[config.mk]
export PLATFORM = ihp-sg13g2
export DESIGN_NAME = io_port_bridge
export DESIGN_NICKNAME = d
export VERILOG_FILES = /design/src/rtl/io_port_bridge.sv
export SDC_FILE = /design/constraint.sdc
export NUM_CORES = 1
export LEC_CHECK = 0
export BUFFER_PORTS_ARGS = -buffer_cell sg13g2_buf_4
export CAP_MARGIN = 20
export CORE_MARGIN = 25
export CORE_UTILIZATION = 40
export CTS_CLUSTER_SIZE = 7
export DETAILED_ROUTE_END_ITERATION = 8
export PLACE_DENSITY = 0.69
export RECOVER_POWER = 50
export SYNTH_ARGS = -nofsm -noshare
export SYNTH_HDL_FRONTEND = slang
export SYNTH_SLANG_ARGS = --single-unit
[constraint.sdc]
create_clock -name clk -period 1.2 [get_ports clk]
set_input_delay 0.06 -clock clk [delete_from_list [all_inputs] [get_ports clk]]
set_output_delay 0.06 -clock clk [all_outputs]
set_load 0.01 [all_outputs]
[src/rtl/io_port_bridge.sv]
// CPU-side I/O port bridge: buffers CPU OUT words into a TX FIFO drained over valid/ready,
// and parks one inbound valid/ready word in a holding register until the CPU acknowledges it.
module io_port_bridge #(
   parameter int DATA_W = 16,
   parameter int DEPTH  = 8,
   parameter int AW     = 3
) (
   input  logic              clk,
   input  logic              rst,
   input  logic [DATA_W-1:0] cpu_out_port,
   input  logic              cpu_out_we,
   output logic [DATA_W-1:0] cpu_in_port,
   input  logic              cpu_in_ack,
   output logic              in_pending,
   output logic [DATA_W-1:0] tx_data,
   output logic              tx_valid,
   input  logic              tx_ready,
   output logic [AW:0]       tx_count,
   output logic              ovf_err,
   input  logic              ovf_clr,
   input  logic [DATA_W-1:0] rx_data,
   input  logic              rx_valid,
   output logic              rx_ready
);

   localparam logic ST_EMPTY = 1'b0;
   localparam logic ST_FULL  = 1'b1;
   localparam logic [AW:0] DEPTH_C = (AW+1)'(DEPTH);

   logic [DATA_W-1:0] mem [DEPTH];
   logic [AW-1:0]     wr_ptr, rd_ptr;
   logic [AW:0]       count;
   logic              full, push, pop;

   logic              in_full;
   logic [DATA_W-1:0] in_data;

   assign full     = (count == DEPTH_C);
   assign tx_valid = (count != '0);
   assign pop      = tx_valid && tx_ready;
   // A pop in the same cycle frees the slot, so a write into a full FIFO still lands.
   assign push     = cpu_out_we && (!full || pop);
   assign tx_data  = mem[rd_ptr];
   assign tx_count = count;

   always_ff @(posedge clk) begin
      if (push) mem[wr_ptr] <= cpu_out_port;
   end

   always_ff @(posedge clk) begin
      if (!rst) begin
         wr_ptr <= '0;
         rd_ptr <= '0;
         count  <= '0;
      end else begin
         if (push) wr_ptr <= wr_ptr + 1'b1;
         if (pop)  rd_ptr <= rd_ptr + 1'b1;
         case ({push, pop})
            2'b10:   count <= count + 1'b1;
            2'b01:   count <= count - 1'b1;
            default: count <= count;
         endcase
      end
   end

   // Set has priority over clear so a drop coinciding with a clear is never lost.
   always_ff @(posedge clk) begin
      if (!rst)                                ovf_err <= 1'b0;
      else if (cpu_out_we && full && !pop)     ovf_err <= 1'b1;
      else if (ovf_clr)                        ovf_err <= 1'b0;
   end

   always_ff @(posedge clk) begin
      if (!rst) begin
         in_full <= ST_EMPTY;
         in_data <= '0;
      end else begin
         case (in_full)
            ST_EMPTY: if (rx_valid) begin
               in_data <= rx_data;
               in_full <= ST_FULL;
            end
            ST_FULL: if (cpu_in_ack) in_full <= ST_EMPTY;
            default: in_full <= ST_EMPTY;
         endcase
      end
   end

   assign cpu_in_port = in_data;
   assign in_pending  = in_full;
   assign rx_ready    = (in_full == ST_EMPTY);

endmodule

==> results of run 1 <==
[routing by layer]
metal,global-route usage (%),vias to the layer above
Metal5,0,-
Metal2,15.7,2208
Metal3,9.98,93
Metal1,-,2512
Metal4,0.0872,0
[sequential cells by signal, summed over array words and instances, names as in the netlist, named ones only]
signal,cells
mem,128
ovf_err,1
cpu_in_port,16
rd_ptr,3
in_pending,1
tx_count,4
wr_ptr,3
[worst reg2reg max path, stage by stage (launching register included)]
cell and delay (ns):
dfrbpq_1 0.17, nor3_1 0.17, and3_1 0.26, or4_1 0.18
buf_4 0.17, mux2_1 0.19
[cells by family (layout without fill, tap and decap cells)]
family | count (synthesis) | in the layout
other | 1 | 159
DFF | 159 | 159
and+or+nand+nor | 73 | 73
AOI/OAI and AO/OA | 37 | 37
buffers and inverters | 69 | 240
muxes | 176 | 176
xor gates and xnor gates | 3 | 3
[power by group through the flow]
stage          combinational (mW)  sequential [mW]  clock (mW)
2_1_floorplan               0.999             8.27           0
3_5_place_dp                 1.42             8.36           0
4_1_cts                      1.53             8.31        5.79
6_report                     1.51             8.30        5.74
3_3_place_gp                 1.38             8.33           0
5_1_grt                      1.64             8.35        6.05
[cell usage in the layout, fill, tap and decap left out, types with 13 or more instances in the layout]
cell / count
tiehi: 159
dfrbpq_1: 157
mux2_1: 137
buf_1: 59
buf_4: 58
buf_8: 41
dlygate4sd3_1: 36
mux4_1: 32
a21oi_1: 25
buf_16: 22
nand2_1: 18
nand2b_1: 18
buf_2: 13
[worst min path at each step]
stage,endpoint,slack (ns),cells after the start
floorplan,cpu_in_port[0],0.17,2
global placement,cpu_in_port[3],0.23,3
detailed placement,cpu_in_port[3],0.24,3
CTS,cpu_in_port[1],0.007,4
global route,cpu_in_port[1],0.002,4
finish,cpu_in_port[1],0.02,4
[area by class of cell]
type                            instances  area share (%)
Clock inverter                          1          0.0304
Multi-Input combinational cell        289            27.6
Tie cell                              159            6.45
Inverter                               10           0.304
Clock buffer                           49            8.41
Timing Repair Buffer                  180            13.6
Sequential cell                       159            43.6
[stage by stage]
stage / power [mW] / instances / setup TNS, ns / setup slack (ns) / hold slack, ns
5_1_grt: 16.0 / 847 / -10.15 / -0.186 / 0.00181
3_3_place_gp: 9.71 / 747 / -0.00475 / -0.00154 / 0.229
4_1_cts: 15.6 / 841 / -1.89 / -0.143 / 0.00682
6_report: 15.6 / 847 / -1.82 / -0.117 / 0.0224
2_1_floorplan: 9.27 / 676 / 0 / 0.0244 / 0.166
3_5_place_dp: 9.78 / 747 / -1.16 / -0.0707 / 0.238
[repair_timing]
action	4_1_cts	5_1_grt
pin swaps	1	3
setup buffers	8	6
hold buffers	36	0
resized for setup	15	9
endpoints found under the hold margin	150	0
gates cloned	0	0
endpoints found under the setup margin	71	59
==> metrics.yaml, run 1 <==
status: "finished, violations left"
violations: "fanout limit, setup timing"
p_int_mw: 13.0
worst-r2r-setup-slack_ns: -0.06
grt_first_pass_wirelength_mm: 39.1
path_delay_family: "multiplexers"
r2r_start: "tx_count[0]"
worst_setup_path_end_kind: "output pin"
p_switching_mw: 2.57
synth_warnings: 1
peakVddDrop_mv: 8.65
pwr-share-comb_pct: 9.7
place_hpwl_mm: 18.0
skew_ns: 0.00399
cellPowerDensity_nw_per_um2: 870
crit_arrival_ns: 1.26
cp_slowest_stage_delay_ns: 0.22
ant_nets: 0
critPathLaunchType: "register"
cp_max_fo: 3
synthFlopType: "dfrbpq_1"
fp.dieH_microns: 235
worstMarginPinSlew_ns: 0.260
cts_tree: "built"
relSlewSlack_pct: 89.6
worstPathRequired_ns: 1.14
crit_cells: 5
metal2Wirelength_mm: 13.8
grt_max_degree: 17
num_antenna_cells: 0
finalCritPeriodShare_pct: 110
num_io_pins: 79
synth_common_cells: "dfrbpq_1 (159), mux2_1 (138), mux4_1 (32), buf_1 (31), a21oi_1 (25)"
first_pass_iters: 4
root_buffer: "buf_8"
finalWeightedCongestion: 0.544
drcViolationCount: 0
wl_metal3_mm: 11.3
period_needed_ns: 1.32
synth_xor_area_share_pct: 0.318
syn_to_final_growth_pct: 30.5
ys_seq_area_share_pct: 56.8
synth_top_area_cell: "dfrbpq_1"
worst-path-buf-inv: 3
numCtsBuffers: 49
fin_area_sq_um: 17900
yosys-top-cells-area: "dfrbpq_1 (57%), mux2_1 (18%), mux4_1 (8.9%), buf_8 (2.9%), buf_16 (1.7%)"
ys_ff_latch: 159
grt_pass1_vias: 5379
cts_num_sinks: 159
clock_latency_ns: 0.37
syn_area_per_cell_sq_um: 26.5
drive_gt1_share_pct: 17.2
critical_path_class: "reg -> out"
synth_cells: 518
synth_comb_area_leader: "multiplexers"
core_area_sq_um: 33400
yosysUniqueCellTypes: 35
clk_pin_slew_ns: 0.03
grt_usage_pct: 6.29
place_area_sq_um: 15600
synth_compound_area_share_pct: 2.58
finalWorstSetupSlack_ns: -0.117
final_util_pct: 53.5
synthMuxAreaShare_pct: 28.0
max-clock-path-buffers: 3
vias: 4813
rsz0062_at_grt: "yes"
num_tap_cells: 0
htree_levels: 5
top_layer_used: "Metal4"
hold_path_class: "in -> reg"
dieArea_sq_um: 55300
maxSlewViolCount: 0
dr_wl_metal4_microns: 495
synth_most_common_cell: "dfrbpq_1"
drt-wirelength-per-cell_microns: 30.2
setup_viol: 25
portBuffers: 78
n_fill_cell: 1687
grt_overflow: 0
fin_nets: 887
die_w_microns: 235
p_leak_nw: 1130
reg2regPathDepth: 5
syn_area_sq_um: 13700
drv_fanout: 1
rows: 48
initial_core_util_pct: 41.0
vias_per_cell: 5.68
seq_power_share_pct: 53.4
min_from: "rx_valid"
drt-total-wl_mm: 25.6
drt-initial-drc-count: 232
cap_violations: 0
cp_slowest_cell: "dfrbpq_2"
switching_share_pct: 16.5
synth_top_cell_area_share_pct: 56.8
crit_end: "tx_data[0]"
antenna_found_initial: 0
hold_violations: 0
p_clk_share_pct: 36.9
synthSimpleGateAreaFrac_pct: 5.07
reg2reg_to: "mem[5][12]"
seqCellArea_sq_um: 7790
path_cells: "buf_2 -> buf_8 -> mux4_1 -> mux2_1 -> buf_4"
multiInputGateArea_sq_um: 4930
fmaxAchievable_ghz: 0.759
No activity file was read; power rests on OpenSTA's default activity.
==> run 2: changes to the inputs <==
--- a/config.mk
+++ b/config.mk
@@ -11,7 +11,6 @@
 export CORE_UTILIZATION = 40
 export CTS_CLUSTER_SIZE = 7
 export DETAILED_ROUTE_END_ITERATION = 8
-export PLACE_DENSITY = 0.69
 export RECOVER_POWER = 50
 export SYNTH_ARGS = -nofsm -noshare
 export SYNTH_HDL_FRONTEND = slang
==> constraint.sdc (replaced) <==
create_clock -name clk -period 1.2 [get_ports clk]
set_input_delay 0 -clock clk [delete_from_list [all_inputs] [get_ports clk]]
set_output_delay 0 -clock clk [all_outputs]
set_load 0.01 [all_outputs]
==> run 2 against run 1 <==
Effect of this change: the flow still finishes with violations (fanout limit, setup timing); worst hold slack improved by 0.032 ns; non-clock buffer count is 3 higher; clock skew up 0.022 ns; die area did not move; global-route usage shrank 0.27 points; wire length fell by 4.5%; design area about the same; setup slack gained 0.093 ns; first-iteration DRC count is 25% lower; clock-buffer cell count unchanged; largest cell class unchanged.
==> metrics.yaml, run 2 (synthesis gave the netlist of run 1 again) <==
status: "finished, violations left"
violations: "fanout limit, setup timing"
worstMarginPinSlew_ns: 0.270
worst_setup_path_end_kind: "output pin"
grt_overflow: 0
largest_register: "mem"
grt_max_degree: 17
cts_num_sinks: 159
drv_fanout: 1
maxSlewViolCount: 0
switching_share_pct: 16.3
num_tap_cells: 0
rsz0062_at_grt: "yes"
portBuffers: 78
finalWorstSetupSlack_ns: -0.0239
skew_ns: 0.0257
cap_violations: 0
htree_levels: 5
period_needed_ns: 1.22
drt-total-wl_mm: 24.4
rows: 48
critPathLaunchType: "register"
clock_latency_ns: 0.38
timing.setup.tns_ns: -0.0809
fmaxAchievable_ghz: 0.817
num_io_pins: 79
core_area_sq_um: 33400
worstPathRequired_ns: 1.20
p_int_mw: 13.0
finalWeightedCongestion: 0.549
drcViolationCount: 0
hold_path_class: "in -> reg"
use_metal4_pct: 0.0555
crit_arrival_ns: 1.22
dieArea_sq_um: 55300
setup_viol: 8
cellPowerDensity_nw_per_um2: 866
ant_nets: 0
path_cells: "buf_8 -> buf_16 -> mux4_1 -> mux2_1 -> buf_4"
drive_gt1_share_pct: 18.1
vias_per_cell: 5.52
cp_slowest_stage_delay_ns: 0.24
dp_slack_ns: -0.0554
min_from: "tx_ready"
r2r_start: "tx_count[2]"
mostFrequentLayoutCells: "tiehi (159), dfrbpq_1 (157), mux2_1 (136), buf_4 (59), buf_1 (52)"
worst-r2r-setup-slack_ns: -0.02
fin_nets: 890
top_usage_layer: "Metal2"
hold_violations: 0
grt_util_metal2_pct: 14.7
drt-initial-drc-count: 175
syn_to_final_growth_pct: 30.6
grt_first_pass_wirelength_mm: 37.5
clk_pin_slew_ns: 0.03
numCtsBuffers: 49
antenna_found_initial: 0
seq_power_share_pct: 53.6
cts_tree: "built"
relSlewSlack_pct: 89.2
p_switching_mw: 2.52
initial_core_util_pct: 41.0
place_hpwl_mm: 17.9
die_w_microns: 235
critical_path_class: "reg -> out"
fp.dieH_microns: 235
multiInputGateArea_sq_um: 4930
seqCellArea_sq_um: 7790
grt_usage_pct: 6.02
finalCritPeriodShare_pct: 102
grt_pass1_vias: 5311
n_fill_cell: 1747
cp_max_fo: 7
metal3_usage_pct: 9.85
p_clk_share_pct: 36.7
cp_slowest_cell: "mux4_1"
largest_register_ffs: 128
layout_commonest_cell: "tiehi"
num_antenna_cells: 0
pwr-share-comb_pct: 9.7
root_buffer: "buf_8"
p_leak_nw: 1120
peakVddDrop_mv: 7.92
max-clock-path-buffers: 3
first_pass_iters: 4
vias: 4690
drt-wirelength-per-cell_microns: 28.7
-- run 2: worst max-delay path, delay by kind of cell (launching register included) --
family   cells  cell delay [ns]
mux          2             0.39
buf+inv      3             0.26
flops        1             0.20
-- run 2: repair_timing --
item	in CTS	in global routing
setup buffers	9	3
endpoints found under the setup margin	41	31
hold buffers	37	0
hold endpoints to repair	152	0
pin swaps	1	3
resized for setup	14	13
-- run 2: layout make-up --
class / instances / share of cell area, %
multi-input combinational: 289 / 27.6
timing repair buffer: 183 / 13.7
inverter: 10 / 0.304
clock buffer: 49 / 8.41
sequential: 159 / 43.6
tie: 159 / 6.45
clock inverter: 1 / 0.0304
-- run 2: path summary, 6_finish.rpt --
kind	depth (start not counted)	endpoint
worst max-delay path	5	tx_data[11]
worst min-delay path	5	rd_ptr[1]
worst max register to register	7	mem[6][12]
worst min register to register	2	cpu_in_port[4]
-- run 2: metal layers --
metal | vias to the layer above | wire (microns)
Metal1 | 2523 | -
Metal2 | 2092 | 13000
Metal3 | 75 | 11000
Metal4 | 0 | 424
Metal5 | - | 0
-- run 2: power groups by stage --
stage	Combinational [mW]	Sequential (mW)	Clock [mW]
2_1_floorplan	0.999	8.27	0
3_3_place_gp	1.37	8.35	0
3_5_place_dp	1.40	8.38	0
4_1_cts	1.51	8.32	5.78
5_1_grt	1.63	8.36	6.02
6_report	1.50	8.31	5.69
-- run 2: metrics by stage --
stage | utilization (%) | area (sq um) | hold WS (ns) | power, mW | cells
after CTS | 53.8 | 18000 | 0.0282 | 15.6 | 847
after floorplan | - | 14900 | 0.106 | 9.27 | 676
after global routing | 53.5 | 17900 | 0.0740 | 16.0 | 850
final | 53.5 | 17900 | 0.0548 | 15.5 | 850
after detailed placement | 46.8 | 15600 | 0.170 | 9.78 | 751
after global placement | 46.8 | 15600 | 0.168 | 9.73 | 751
==> run 3: changes to the inputs <==
--- a/config.mk
+++ b/config.mk
@@ -12,6 +12,7 @@
 export CTS_CLUSTER_SIZE = 7
 export DETAILED_ROUTE_END_ITERATION = 8
 export RECOVER_POWER = 50
+export SKIP_CTS_REPAIR_TIMING = 1
 export SYNTH_ARGS = -nofsm -noshare
 export SYNTH_HDL_FRONTEND = slang
 export SYNTH_SLANG_ARGS = --single-unit
==> run 3 against run 2 <==
Effect of this change: the flow still finishes with violations (fanout limit, setup timing); core utilization decreased by 0.37 points; sequential power hardly changed; critical path depth unchanged; combinational power hardly changed; critical path type unchanged; highest routed layer unchanged.
==> metrics.yaml, run 3 (synthesis gave the netlist of run 1 again) <==
clock_latency_ns: 0.39
die_w_microns: 235
finalWeightedCongestion: 0.549
fp.dieH_microns: 235
num_antenna_cells: 0
layout_commonest_cell: "tiehi"
dp_slack_ns: -0.0554
p_leak_nw: 1120
skew_ns: 0.0271
cp_max_fo: 8
grt_overflow: 0
final_util_pct: 53.1
path_cells: "buf_16 -> buf_8 -> mux4_1 -> mux2_1 -> buf_4"
hold_violations: 0
p_int_mw: 13.0
min_from: "rx_valid"
drt-wirelength-per-cell_microns: 28.9
core_area_sq_um: 33400
numCtsBuffers: 49
finalCritPeriodShare_pct: 102
drv_fanout: 1
worstMarginPinSlew_ns: 0.254
root_buffer: "buf_8"
p_clk_share_pct: 36.8
cp_slowest_stage_delay_ns: 0.24
drive_gt1_share_pct: 17.1
p_switching_mw: 2.53
fmaxAchievable_ghz: 0.821
num_tap_cells: 0
drt-initial-drc-count: 188
portBuffers: 78
critPathLaunchType: "register"
clk_pin_slew_ns: 0.02
cap_violations: 0
period_needed_ns: 1.22
n_fill_cell: 1739
maxSlewViolCount: 0
crit_arrival_ns: 1.22
setup_viol: 8
grt_usage_pct: 5.89
seqCellArea_sq_um: 7790
status: "finished, violations left"
vias: 4671
first_pass_iters: 4
largest_register_ffs: 128
seq_power_share_pct: 53.6
violations: "fanout limit, setup timing"
drt-total-wl_mm: 24.4
cts_num_sinks: 159
multiInputGateArea_sq_um: 4930
relSlewSlack_pct: 89.9
drcViolationCount: 0
grt_first_pass_wirelength_mm: 36.4
r2r_start: "tx_count[2]"
cellPowerDensity_nw_per_um2: 872
vias_per_cell: 5.52
timing.setup.tns_ns: -0.0741
grt_max_degree: 17
initial_core_util_pct: 41.0
cts_tree: "built"
ant_nets: 0
syn_to_final_growth_pct: 29.6
dieArea_sq_um: 55300
switching_share_pct: 16.3
critical_path_class: "reg -> out"
peakVddDrop_mv: 7.83
num_io_pins: 79
max-clock-path-buffers: 3
grt_pass1_vias: 5120
rsz0062_at_grt: "yes"
hold_path_class: "in -> reg"
worstPathRequired_ns: 1.20
worst_setup_path_end_kind: "output pin"
worst-path-buf-inv: 3
fin_nets: 886
pwr-share-comb_pct: 9.6
rows: 48
cp_slowest_cell: "mux4_1"
finalWorstSetupSlack_ns: -0.0187
htree_levels: 5
place_hpwl_mm: 17.9
path_delay_family: "multiplexers"
mostFrequentLayoutCells: "tiehi (159), dfrbpq_1 (157), mux2_1 (136), buf_4 (58), buf_1 (55)"
antenna_found_initial: 0
largest_register: "mem"
[run 3: metrics by stage]
step	instance area [sq um]	std cells	total power [mW]	hold WS (ns)
after global routing	17800	846	16.0	0.0740
after global placement	15600	751	9.73	0.168
final	17800	846	15.5	0.0513
after detailed placement	15600	751	9.78	0.170
after floorplan	14900	676	9.27	0.106
after CTS	17200	801	15.5	-0.224
[run 3: power by group through the flow]
stage	clock network [mW]	logic (mW)	registers (mW)
after floorplan	0	0.999	8.27
after global placement	0	1.37	8.35
after detailed placement	0	1.40	8.38
after CTS	5.78	1.41	8.32
after global routing	6.02	1.62	8.36
final	5.70	1.49	8.31
[run 3: path summary, 6_finish.rpt]
kind	end	slack, ns	depth (start not counted)
setup / recovery	tx_data[5]	-0.02	5
hold / removal	cpu_in_port[13]	0.05	4
hold reg to reg	ovf_err	0.30	2
setup reg to reg	mem[4][8]	0	6
[run 3: worst reg2reg max path, delay by kind of cell (launching register included)]
family | cells | stage delay, ns
simple gates | 3 | 0.33
mux | 1 | 0.22
flops | 1 | 0.18
buf+inv | 2 | 0.37
[run 3: metal layers]
layer   vias to the layer above  GRT usage [%]  wire [microns]
Metal2                     2089           14.2           13000
Metal4                        0         0.0555             326
Metal3                       65           9.78           11100
Metal5                        -              0               0
Metal1                     2517              -               -
[run 3: final cells by class]
type | count | share of cell area [%]
clock inverter | 1 | 0.0306
clock buffer | 49 | 8.47
inverter | 10 | 0.306
sequential | 159 | 43.9
tie | 159 | 6.50
timing repair buffer | 179 | 13.1
multi-input combinational | 289 | 27.8
